## src/rtl/press_counter_pkg.sv

```systemverilog
// press_counter_pkg: shared FSM encoding and value width for the press counter and its decoder.
package press_counter_pkg;
  localparam int VALUE_W = 4;
  typedef enum logic [1:0] {
    RELEASED     = 2'd0,
    PRESS_WAIT   = 2'd1,
    PRESSED      = 2'd2,
    RELEASE_WAIT = 2'd3
  } state_t;
endpackage

```

## src/rtl/switch_press_counter_debounce_filter.sv

```systemverilog
// debounce_filter: 2-flop synchroniser plus a four-state debounce FSM for one push-button.
// o_state[1] is the debounced level; o_rise strobes on the cycle a press is accepted.
module debounce_filter
  import press_counter_pkg::*;
#(
  parameter int DEBOUNCE_LIMIT = 250000
) (
  input  logic   i_clk,
  input  logic   i_rst_n,
  input  logic   i_switch,
  output state_t o_state,
  output logic   o_rise
);
  localparam int CW = $clog2(DEBOUNCE_LIMIT);
  localparam logic [CW-1:0] LAST = CW'(DEBOUNCE_LIMIT - 1);
  logic s1_q, sw_sync_q;
  state_t state_q, state_d;
  logic [CW-1:0] cnt_q, cnt_d;
  logic at_limit;
  always_comb begin
    at_limit = cnt_q == LAST;
    state_d = state_q;
    cnt_d = '0;
    case (state_q)
      RELEASED:     if (sw_sync_q) state_d = PRESS_WAIT;
      PRESS_WAIT:   if (!sw_sync_q) state_d = RELEASED;
                    else if (at_limit) state_d = PRESSED;
                    else cnt_d = cnt_q + 1'b1;
      PRESSED:      if (!sw_sync_q) state_d = RELEASE_WAIT;
      RELEASE_WAIT: if (sw_sync_q) state_d = PRESSED;
                    else if (at_limit) state_d = RELEASED;
                    else cnt_d = cnt_q + 1'b1;
      default:      state_d = RELEASED;
    endcase
  end
  always_ff @(posedge i_clk or negedge i_rst_n) begin
    if (!i_rst_n) begin
      s1_q      <= 1'b0;
      sw_sync_q <= 1'b0;
      state_q   <= RELEASED;
      cnt_q     <= '0;
    end else begin
      s1_q      <= i_switch;
      sw_sync_q <= s1_q;
      state_q   <= state_d;
      cnt_q     <= cnt_d;
    end
  end
  assign o_state = state_q;
  assign o_rise  = state_q == PRESS_WAIT && sw_sync_q && at_limit;
endmodule

```

## src/rtl/switch_press_counter.sv

```systemverilog
// switch_press_counter: debounced push-button press counter feeding a 4-bit decoder value.
// Define PRESS_AUTO_REPEAT_EN to add auto-repeat counting while the button stays held.
module switch_press_counter
  import press_counter_pkg::*;
#(
  parameter int DEBOUNCE_LIMIT = 250000,
  parameter int MAX_COUNT      = 15,
  parameter int REPEAT_LIMIT   = 12500000
) (
  input  logic               i_clk,
  input  logic               i_rst_n,
  input  logic               i_switch,
  output logic [VALUE_W-1:0] o_value,
  output logic               o_press_pulse
);
  state_t state;
  logic rise, rep_fire, ev;
  logic [VALUE_W-1:0] value_q, value_d;
  logic pulse_q, pulse_d;
  debounce_filter #(.DEBOUNCE_LIMIT(DEBOUNCE_LIMIT)) u_filter (
    .i_clk    (i_clk),
    .i_rst_n  (i_rst_n),
    .i_switch (i_switch),
    .o_state  (state),
    .o_rise   (rise)
  );
`ifdef PRESS_AUTO_REPEAT_EN
  localparam int RW = $clog2(REPEAT_LIMIT);
  localparam logic [RW-1:0] REP_LAST = RW'(REPEAT_LIMIT - 1);
  logic [RW-1:0] rep_q, rep_d;
  always_comb begin
    rep_fire = state == PRESSED && rep_q == REP_LAST;
    rep_d = (state == PRESSED && !rep_fire) ? rep_q + 1'b1 : '0;
  end
  always_ff @(posedge i_clk or negedge i_rst_n) begin
    if (!i_rst_n) rep_q <= '0;
    else rep_q <= rep_d;
  end
`else
  localparam int unused_repeat_limit = REPEAT_LIMIT;
  logic unused_state;
  assign unused_state = ^state;
  assign rep_fire = 1'b0;
`endif
  assign ev = rise | rep_fire;
  always_comb begin
    value_d = ev ? ((value_q == VALUE_W'(MAX_COUNT)) ? '0 : value_q + 1'b1) : value_q;
    pulse_d = ev;
  end
  always_ff @(posedge i_clk or negedge i_rst_n) begin
    if (!i_rst_n) begin
      value_q <= '0;
      pulse_q <= 1'b0;
    end else begin
      value_q <= value_d;
      pulse_q <= pulse_d;
    end
  end
  assign o_value       = value_q;
  assign o_press_pulse = pulse_q;
endmodule

```

## config.mk

```make
export PLATFORM = ihp-sg13g2
export DESIGN_NAME = switch_press_counter
export DESIGN_NICKNAME = d
export VERILOG_FILES = /design/src/rtl/press_counter_pkg.sv /design/src/rtl/switch_press_counter_debounce_filter.sv /design/src/rtl/switch_press_counter.sv
export SDC_FILE = /design/constraint.sdc
export NUM_CORES = 1
export LEC_CHECK = 0
export ABC_AREA = 1
export BUFFER_PORTS_ARGS = -buffer_cell sg13g2_buf_4
export CAP_MARGIN = 20
export CORE_UTILIZATION = 35
export DETAILED_ROUTE_END_ITERATION = 10
export GPL_TIMING_DRIVEN = 0
export PLACE_DENSITY = 0.63
export SYNTH_ARGS = -nofsm -noshare
export SYNTH_HDL_FRONTEND = slang
export SYNTH_SLANG_ARGS = --single-unit
export TNS_END_PERCENT = 20
```

## constraint.sdc

```tcl
create_clock -name i_clk -period 2.55 [get_ports i_clk]
set_input_delay 0.51 -clock i_clk [delete_from_list [all_inputs] [get_ports i_clk]]
set_output_delay 0.51 -clock i_clk [all_outputs]
set_load 0.1 [all_outputs]
```

# Yosys cells after proc, flatten, opt, wreduce, memory -nomap -nowiden
# Cells that the tools add are included.
dict set report totals {
  reg_bits 27
  elab_cells 33
  in_bits 3
  mem_bits_rw 0
  n_memories 0
  latch_bits 0
  romBits 0
  output_inout_bits 5
}
dict set report classes {
  n_mux 12
  bitwise_logic 0
  magnitude_cmp 0
  addsub 2
  div_mod_pow 0
  n_reduce_logical 4
  n_eq_ne 9
  multipliers 0
  n_shift 0
}
# operator count
set op_table {}
lappend op_table {{18-bit 2-to-1 mux} 3}
lappend op_table {{18-bit case mux with 2 select lines} 1}
lappend op_table {{18-bit by 1-bit adder with 18-bit output, second input constant} 1}
lappend op_table {{18-bit == test, second input constant} 1}
lappend op_table {{2-bit 2-to-1 mux} 6}
lappend op_table {{2-bit case mux with 4 select lines} 1}
lappend op_table {{4-bit by 1-bit adder with 4-bit output, second input constant} 1}
lappend op_table {{2-bit == test, second input constant} 2}
lappend op_table {{4-bit == test, second input constant} 1}
lappend op_table {{4-bit 2-to-1 mux} 1}
lappend op_table {{4-bit AND reduction} 1}
lappend op_table {{3-bit by 1-bit inequality test with 1-bit output, second input constant} 1}
lappend op_table {{3-bit inequality test, second input constant} 1}
lappend op_table {{2-bit by 1-bit == test with 1-bit output, second input constant} 1}
lappend op_table {{1-bit logical AND} 2}
lappend op_table {{2-bit zero test} 1}
lappend op_table {{2-bit by 1-bit inequality test with 1-bit output, second input constant} 1}
lappend op_table {{2-bit inequality test, second input constant} 1}

# Logic depth before layout (Yosys ltp)
# Gate-level depths: netlist of the first run.
dict set report depth {
  word_depth 4
  depth_mapped 9
  mapped_depth_nobuf 9
}

# Modules after synthesis
# A second synthesis of the first run with hierarchy kept.
dict set report unflattened {
  hier_cells 125
  area_unflattened_um2 2180.9
}
# mod seq_area_each_um2 cells_each instances area_per_inst_um2
set by_module_without_submodules {}
lappend by_module_without_submodules {debounce_filter 1077.8 111 1 1830.7}
lappend by_module_without_submodules {switch_press_counter 244.9 14 1 350.2}

# Least setup slack after synthesis of the first run
# Ideal clock, no wire load.
dict set report synth_path {
  kind {register to register}
  startpoint {register u_filter.cnt_q[2]}
  endpoint {register u_filter.cnt_q[17]}
  setup_ns 0.119
  path_stages_with_launch 10
  t_arrival_ns 1.290
  slack_ns 1.141
  n_path_buf 0
  synth_period_minus_slack_ns 1.409
  required_ns 2.431
  cell_sequence {dfrbpq_1 > inv_8 > nor3_2 > nand4_1 > nor3_2 > nand4_1 > nor3_2 > nand3_1 > nand2_1 > nor2b_2}
}
dict set report synth_via {
  elab_chain_cells 4
  word_cells_on_any_way 6
  cone_classes {1 x add/sub; 1 x eq/ne; 4 x mux}
}
# item line
set synth_rtl {}
lappend synth_rtl {{from (decl)} switch_press_counter_debounce_filter.sv:18} ;# logic [CW-1:0] cnt_q, cnt_d;
lappend synth_rtl {{from (signal assigned)} switch_press_counter_debounce_filter.sv:46} ;# cnt_q <= cnt_d;
lappend synth_rtl {{18-bit by 1-bit adder with 18-bit output or 18-bit == test (tied branches)} {switch_press_counter_debounce_filter.sv:28, switch_press_counter_debounce_filter.sv:32, switch_press_counter_debounce_filter.sv:21}}
lappend synth_rtl {{18-bit 2-to-1 mux (*)} {switch_press_counter_debounce_filter.sv:27, switch_press_counter_debounce_filter.sv:31}}
lappend synth_rtl {{18-bit 2-to-1 mux (on tied branches)} {switch_press_counter_debounce_filter.sv:30, switch_press_counter_debounce_filter.sv:26}}
lappend synth_rtl {{18-bit case mux with 2 select lines (*)} switch_press_counter_debounce_filter.sv:24} ;# case (state_q)
lappend synth_rtl {{net u_filter.cnt_d[17]} switch_press_counter_debounce_filter.sv:18}
# The timed path passes the listed nets; every way through them passes the cells marked *.
# A chain may end at the register's enable or synchronous reset.

# Final worst setup path of the first run
# Ends and elaborated chain as after synthesis.

==> flow_metrics.tcl, run 1 <==
set metrics [dict create \
    whs_endpoint "u_filter.sw_sync_q$_DFF_PN0_" \
    cts_hold_buf 0 \
    die_h_um 114 \
    cts_htree_levels 2 \
    drv_slew 0 \
    grt_pass1_vias 983 \
    cts_buffers 5 \
    leakagePower_nw 228 \
    clk_latency_ps 190 \
    cp.arrival_ps 1770 \
    netlist_area_sq_mm 0.00221 \
    core-area_sq_mm 0.00599 \
    grt_max_degree 9 \
    seq_power_share_pct 77.0 \
    drt-metal2-wl_um 1550 \
    postCtsSetupBuffers 0 \
    grt_overflow 0 \
    rr_worst_depth 9 \
    cts_tree "done" \
    ant_nets 0 \
    powerDensity_mw_per_mm2 307 \
    gp_congestion 0.474 \
    yosysSeqAreaShare_pct 59.8 \
    outcome "completed" \
    final_common_cell "dfrbpq_1" \
    r2r-start "u_filter.cnt_q[2]$_DFF_PN0_" \
    clkPwrFrac_pct 21.2 \
    syn_inst 131 \
    nets 153 \
    routed_wl_um 3050 \
    start_util_pct 36.9 \
    cp-end-kind "flip-flop" \
    crit_fanout 5 \
    drv_fanout 0 \
    ys_warn_count 1 \
    syn_area_per_cell_sq_um 16.9 \
    wl_per_cell_um 20.5 \
    rrSetupSlack_ps 860 \
    tns_ps 0 \
    finalClockSkew_ps 2.82 \
    ys_types 19 \
    cap_violations 0 \
    tap_cells 0 \
    switchingPower_w 0.0000953 \
    dr_total_vias 903 \
    rows 20 \
    viasPerCell 6.06 \
    worstPathRequired_ps 2630 \
    relSlewSlack_pct 89.3 \
    wl_metal3_um 1440 \
    cpMostUsedCell "nor3_2" \
    antenna_found_initial 0 \
    path_cells "inv_8, nor3_2, nand4_1, nor3_2, nand4_1, nor3_2, nand3_1, nand2_1, nor2b_2" \
    finalHoldViolCount 0 \
    critPathKind "flip-flop to flip-flop" \
    fin_crit_sh_pct 66.4 \
    post-dp-hpwl_um 2310 \
    ios 8 \
    die_area_sq_mm 0.0131 \
    min_path_type "flip-flop to flip-flop" \
    switching_share_pct 12.8 \
    metal4_length_um 59 \
    io_buffer_count 7 \
    cpPeakStageDelay_ps 270 \
    rsz0062_at_grt "false" \
    area_growth_pct 9.76 \
    die_x_um 114 \
    drc 0 \
    maxClockFrequency_mhz 591 \
    antenna_cells 0 \
    peakVddDrop_v 0.00159 \
    grt_pass1_wl_um 5370 \
    finalPower_w 0.000746 \
    final_cell_mix "27 x dfrbpq_1, 23 x inv_1, 23 x nor2_1" \
    cpMaxStageDelayCell "nand4_1" \
    drive_gt1_share_pct 12.1 \
    tightest_slew_ps 269 \
    gr-usage-all-layers_pct 3.80 \
    hp-start "u_filter.s1_q$_DFF_PN0_" \
    p_comb_share_pct 1.9 \
    synth_nets 134 \
    cts_buffer_depth 2 \
    holdPathStages 0 \
    postCtsResizedCells 0 \
    r2r_end "u_filter.cnt_q[17]$_DFF_PN0_" \
    internal_power_w 0.000650 \
    timing.final.crit_period_ps 1690 \
    cts.sinks 27 \
    start_kind "flip-flop" \
    fillers 390 \
    path_clk_slew_ps 50 \
    dr.pass1.iters 4 \
    report.final.setup_viol 0 \
    synth-seq-cells 27 \
    cts-root-buf "buf_4" \
    routed.top_layer "Metal4" \
    drt-initial-drc-count 114 \
]
-- critical path: cells and delay by family (launching register included) --
family	cells	cell delay, ps
buffers and inverters	1	40
and+or+nand+nor	8	1300
DFF	1	250
-- state kept, by name, indices dropped and copies added (netlist names) --
register / cells
u_filter.cnt_q: 18
o_value: 4
u_filter.o_state: 2
o_press_pulse: 1
u_filter.s1_q: 1
u_filter.sw_sync_q: 1
-- worst max-delay path by stage --
stage,start,end,slack (ps),cells past startpoint
floorplan,u_filter.cnt_q[2]$_DFF_PN0_,u_filter.cnt_q[17]$_DFF_PN0_,1140,9
global placement,u_filter.cnt_q[2]$_DFF_PN0_,u_filter.cnt_q[17]$_DFF_PN0_,950,9
detailed placement,u_filter.cnt_q[2]$_DFF_PN0_,u_filter.cnt_q[17]$_DFF_PN0_,900,9
CTS,u_filter.cnt_q[2]$_DFF_PN0_,u_filter.cnt_q[17]$_DFF_PN0_,870,9
global route,u_filter.cnt_q[0]$_DFF_PN0_,u_filter.cnt_q[17]$_DFF_PN0_,650,9
finish,u_filter.cnt_q[2]$_DFF_PN0_,u_filter.cnt_q[17]$_DFF_PN0_,860,9
-- power groups by stage --
stage | clock [W] | sequential [W] | combinational [W]
detailed placement | 0 | 0.000582 | 0.0000144
CTS | 0.000167 | 0.000574 | 0.0000143
global route | 0.000182 | 0.000573 | 0.0000159
finish | 0.000158 | 0.000574 | 0.0000140
floorplan | 0 | 0.000582 | 0.00000419
global placement | 0 | 0.000582 | 0.0000121
-- metal layers --
layer   GRT usage (%)  up-vias
Metal1              -      484
Metal2           9.43      405
Metal3           6.15       14
Metal4              0        0
Metal5              0        -
-- synth_stat cells, drive strengths merged --
library cell   n  share of area, %
dfrbpq        27                60
inv           23               6.2
nor2          23               7.5
nor3          18               8.4
nand2         12               4.1
nand4          8               3.9
nand3          4               1.6
nor4           4               2.0
nor2b          3               1.4
xor2           3               2.0
xnor2          2               1.3
and2           1              0.41
and3           1              0.57
buf            1              0.33
o21ai          1              0.41
-- kinds of logic (layout without fill, tap and decap cells) --
kind of cell / Yosys count / in the layout / synth area share (%)
xor+xnor: 5 / 5 / 3.28
simple gates: 74 / 74 / 29.9
compound gates: 1 / 1 / 0.410
buf+inv: 24 / 42 / 6.56
flops: 27 / 27 / 59.8
-- stage by stage --
step                hold WS (ps)  instances  worst slack, ps  utilization, %  instance area, sq um
floorplan                    184        131             1140               -                  2210
CTS                          205        149              873            40.5                  2430
detailed placement           187        143              896            39.2                  2350
finish                       201        149              857            40.5                  2430
global placement             190        138              948            38.6                  2310
global route                 216        149              654            40.5                  2430
-- cell type report --
cell class	instances	area, sq um	share of cell area (%)
Clock buffer	5	72.6	2.99
Multi-Input combinational cell	80	744	30.6
Buffer	1	7.26	0.299
Sequential cell	27	1320	54.5
Timing Repair Buffer	12	138	5.68
Clock inverter	1	5.44	0.224
Inverter	23	138	5.68
No activity file was read; power rests on OpenSTA's default activity.
==> run 2, diff against run 1 <==
==> constraint.sdc (replaced) <==
create_clock -name i_clk -period 1.6 [get_ports i_clk]
set_input_delay 0.32 -clock i_clk [delete_from_list [all_inputs] [get_ports i_clk]]
set_output_delay 0.32 -clock i_clk [all_outputs]
set_load 0.1 [all_outputs]
==> flow_metrics.tcl, run 2 (synthesis results as in run 1) <==
set metrics [dict create \
    cts_htree_levels 2 \
    crit_fanout 5 \
    grt_max_degree 9 \
    powerDensity_mw_per_mm2 473 \
    antenna_found_initial 0 \
    cpPeakStageDelay_ps 210 \
    cap_violations 0 \
    grt_pass1_wl_um 5490 \
    die_x_um 114 \
    relSlewSlack_pct 90.7 \
    cpMaxStageDelayCell "nand4_1" \
    min_path_type "flip-flop to flip-flop" \
    report.final.setup_viol 2 \
    drive_gt1_share_pct 12.4 \
    cpMostUsedCell "nor3_2" \
    wl_per_cell_um 20.4 \
    ios 8 \
    cts_buffers 5 \
    drt-initial-drc-count 97 \
    final_common_cell "dfrbpq_1" \
    multiInputGateArea_sq_um 744 \
    io_buffer_count 7 \
    leakagePower_nw 223 \
    antenna_cells 0 \
    wl_metal3_um 1470 \
    cp.arrival_ps 1720 \
    metal4_length_um 101 \
    tap_cells 0 \
    gp_congestion 0.474 \
    cts.sinks 27 \
    path_cells "nand2_2, nor3_2, nand4_1, nor3_2, nand4_1, buf_1, nor3_2, nand3_1, nand2_1, nor2b_2" \
    outcome "finished, violations left" \
    grt_overflow 0 \
    grt_pass1_vias 993 \
    ant_nets 0 \
    cts_tree "done" \
    routed_wl_um 3280 \
    fillers 390 \
    viasPerCell 5.91 \
    largest_reg_flops 18 \
    start_kind "flip-flop" \
    dr_total_vias 951 \
    peakVddDrop_v 0.00528 \
    post-route-util_pct 42.1 \
    nets 165 \
    seq_area_sq_mm 0.00133 \
    clk_latency_ps 190 \
    worstPathRequired_ps 1680 \
    rows 20 \
    finalWorstSetupSlack_ps -39.1 \
    core-area_sq_mm 0.00599 \
    start_util_pct 36.9 \
    drv_fanout 0 \
    fin_crit_sh_pct 102 \
    tns_ps -51.1 \
    routed.top_layer "Metal4" \
    finalClockSkew_ps 3.75 \
    die_area_sq_mm 0.0131 \
    gr-usage-all-layers_pct 3.90 \
    path_clk_slew_ps 50 \
    cts-root-buf "buf_4" \
    final_cell_mix "25 x dfrbpq_1, 23 x inv_1, 23 x nor2_1" \
    drt-metal2-wl_um 1710 \
    r2r-start "u_filter.cnt_q[1]$_DFF_PN0_" \
    timing.final.crit_period_ps 1640 \
    area_growth_pct 13.9 \
    maxClockFrequency_mhz 610 \
    drc 0 \
    die_h_um 114 \
    tightest_slew_ps 232 \
    violations "negative setup slack" \
    post-dp-hpwl_um 2310 \
    dr.pass1.iters 4 \
    regMostFlops "u_filter.cnt_q" \
    hp-start "u_filter.s1_q$_DFF_PN0_" \
    critPathKind "flip-flop to flip-flop" \
    rsz0062_at_grt "true" \
    crit_start "u_filter.cnt_q[1]$_DFF_PN0_" \
    drv_slew 0 \
    cts_buffer_depth 2 \
    finalHoldViolCount 0 \
    cp-end-kind "flip-flop" \
]
[run 2: changes by cell type in the layout (fill, tap and decap cells not counted), sizes merged]
cell  previous run  this run
buf             18        30
[run 2: final timing paths]
kind / to / slack [ps] / cells after the start
worst min register to register: u_filter.sw_sync_q$_DFF_PN0_ / 200 / 0
max in group asynchronous: o_value[2]$_DFFE_PN0P_ / 750 / 3
worst min-delay path: u_filter.sw_sync_q$_DFF_PN0_ / 200 / 0
min in group asynchronous: u_filter.cnt_q[3]$_DFF_PN0_ / 450 / 2
worst max-delay path: u_filter.cnt_q[17]$_DFF_PN0_ / -40 / 10
worst max register to register: u_filter.cnt_q[17]$_DFF_PN0_ / -40 / 10
[run 2: worst max-delay path, delay by kind of cell (launching register included)]
kind          cells  cell delay, ps
buf+inv           1             120
flops             1             200
simple gates      9            1210
[run 2: where the power goes]
part | internal (W) | switching, W
clock network | 0.000117 | 0.000135
logic | 0.00000722 | 0.0000158
registers | 0.000913 | 0.00000246
[run 2: metal layers]
layer | vias up | track usage (%)
Metal1 | 508 | -
Metal2 | 419 | 9.83
Metal3 | 24 | 6.18
Metal4 | 0 | 0
Metal5 | - | 0
[run 2: layout make-up]
type	instances	area share (%)
flip-flops and latches	27	52.7
multi-input cells	80	29.5
repair buffers	24	8.93
inverters	23	5.48
clock buffers	5	2.88
plain buffers	1	0.288
clock inverters	1	0.216
[run 2: through the flow]
stage	cell area, sq um	setup WS, ps	instances	total power [W]	hold WS (ps)
after floorplan	2210	191	131	0.000934	184
after global placement	2310	-1.58	138	0.000946	190
after detailed placement	2350	-54.2	143	0.000950	187
after CTS	2430	5.50	150	0.00120	202
after global routing	2520	-158	161	0.00123	191
final	2520	-39.1	161	0.00119	201
[run 2: repair_timing]
action                     in CTS  in global routing
setup endpoints to repair       2                  7
pin swaps                       1                  7
resized for setup               0                  2
setup buffers                   1                 11
hold buffers                    0                  0
==> run 3, diff against run 2 <==
--- a/config.mk
+++ b/config.mk
@@ -8,10 +8,12 @@
 export ABC_AREA = 1
 export BUFFER_PORTS_ARGS = -buffer_cell sg13g2_buf_4
 export CAP_MARGIN = 20
+export CELL_PAD_IN_SITES_DETAIL_PLACEMENT = 0
+export CELL_PAD_IN_SITES_GLOBAL_PLACEMENT = 1
 export CORE_UTILIZATION = 35
 export DETAILED_ROUTE_END_ITERATION = 10
 export GPL_TIMING_DRIVEN = 0
-export PLACE_DENSITY = 0.63
+export PLACE_DENSITY = 0.73
 export SYNTH_ARGS = -nofsm -noshare
 export SYNTH_HDL_FRONTEND = slang
 export SYNTH_SLANG_ARGS = --single-unit
==> flow_metrics.tcl, run 3 (synthesis results as in run 1) <==
set metrics [dict create \
    outcome "completed" \
    worstPathRequired_ps 1670 \
    cp-end-kind "flip-flop" \
    wl_metal3_um 1420 \
    maxClockFrequency_mhz 663 \
    post-dp-hpwl_um 2370 \
    grt_pass1_vias 993 \
    tns_ps 0 \
    start_util_pct 36.9 \
    critPathKind "flip-flop to flip-flop" \
    finalHoldViolCount 0 \
    die_x_um 114 \
    clk_latency_ps 200 \
    die_h_um 114 \
    routed_wl_um 3340 \
    drv_slew 0 \
    metal4_length_um 66 \
    drc 0 \
    area_growth_pct 14.3 \
    rrSetupSlack_ps 90 \
    timing.final.crit_period_ps 1510 \
    report.final.setup_viol 0 \
    dr.pass1.iters 4 \
    antenna_cells 0 \
    cts-root-buf "buf_4" \
    antenna_found_initial 0 \
    cp.arrival_ps 1580 \
    tap_cells 0 \
    rsz0062_at_grt "true" \
    powerDensity_mw_per_mm2 475 \
    viasPerCell 6.02 \
    final_common_cell "dfrbpq_1" \
    drt-initial-drc-count 49 \
    final_cell_mix "25 x dfrbpq_1, 23 x inv_1, 23 x nor2_1" \
    dr_total_vias 975 \
    drt-metal2-wl_um 1850 \
    drv_fanout 0 \
    cts_tree "done" \
    relSlewSlack_pct 90.8 \
    finalWorstSetupSlack_ps 92.8 \
    ios 8 \
    largest_reg_flops 18 \
    cts_hold_buf 0 \
    wl_per_cell_um 20.6 \
    die_area_sq_mm 0.0131 \
    regMostFlops "u_filter.cnt_q" \
    gp_congestion 0.457 \
    cts_buffers 5 \
    crit_fanout 3 \
    min_path_type "flip-flop to flip-flop" \
    rows 20 \
    nets 166 \
    gr-usage-all-layers_pct 4.02 \
    finalClockSkew_ps 3.67 \
    io_buffer_count 7 \
    drive_gt1_share_pct 13.0 \
    fin_crit_sh_pct 94.2 \
    start_kind "flip-flop" \
    leakagePower_nw 224 \
    grt_max_degree 9 \
    grt_overflow 0 \
    core-area_sq_mm 0.00599 \
    tightest_slew_ps 231 \
    cts_buffer_depth 2 \
    pre_cts_ws_ps -25.6 \
    peakVddDrop_v 0.00211 \
    cts.sinks 27 \
    grt_pass1_wl_um 5700 \
    ant_nets 0 \
    cap_violations 0 \
    path_clk_slew_ps 50 \
    cts_htree_levels 2 \
]
[run 3: worst paths after layout]
check,start,cells after the start,endpoint
max in group asynchronous,i_rst_n,4,u_filter.cnt_q[3]$_DFF_PN0_
hold / removal,u_filter.s1_q$_DFF_PN0_,0,u_filter.sw_sync_q$_DFF_PN0_
setup reg to reg,u_filter.cnt_q[1]$_DFF_PN0_,10,u_filter.cnt_q[15]$_DFF_PN0_
min in group asynchronous,i_rst_n,2,u_filter.cnt_q[7]$_DFF_PN0_
setup / recovery,u_filter.cnt_q[1]$_DFF_PN0_,10,u_filter.cnt_q[15]$_DFF_PN0_
hold reg to reg,u_filter.s1_q$_DFF_PN0_,0,u_filter.sw_sync_q$_DFF_PN0_
[run 3: area by class of cell]
cell class / instances / area, sq um
buffer: 1 / 7.26
clock inverter: 1 / 5.44
clock buffer: 5 / 72.6
inverter: 23 / 138
multi-input combinational: 80 / 744
sequential: 27 / 1330
timing repair buffer: 25 / 234
fill: 378 / 3460
[run 3: where the power goes]
part / internal, W / switching [W]
sequential: 0.000913 / 0.00000247
combinational: 0.00000680 / 0.0000158
clock: 0.000118 / 0.000145
total: 0.00104 / 0.000163
[run 3: repair_timing]
action / in CTS / in global routing
resized for setup: 0 / 2
setup buffers: 3 / 10
endpoints found under the setup margin: 2 / 6
pin swaps: 2 / 7
[run 3: worst max-delay path: stages, from the launching register on]
cell	delay, ps
dfrbpq_1	200
nand2_2	80
nor3_2	140
nand4_1	180
nor3_2	150
nand4_1	110
buf_2	110
buf_1	80
nor4_1	180
o21ai_1	100
nor2b_1	70
[run 3: metrics by stage]
stage / total power (W) / instance area, sq um / utilization (%) / instances / hold WS [ps]
3_3_place_gp: 0.000947 / 2310 / 38.6 / 138 / 190
5_1_grt: 0.00123 / 2530 / 42.2 / 162 / 183
3_5_place_dp: 0.000950 / 2350 / 39.2 / 143 / 186
2_1_floorplan: 0.000934 / 2210 / - / 131 / 184
4_1_cts: 0.00120 / 2450 / 40.9 / 152 / 201
6_report: 0.00120 / 2530 / 42.2 / 162 / 201
[run 3: per-layer routing]
metal	part of all wire (%)	up-vias	GRT usage [%]
Metal5	0	-	0
Metal4	2.0	0	0
Metal3	43	19	6.44
Metal2	55	447	10.1
Metal1	-	509	-
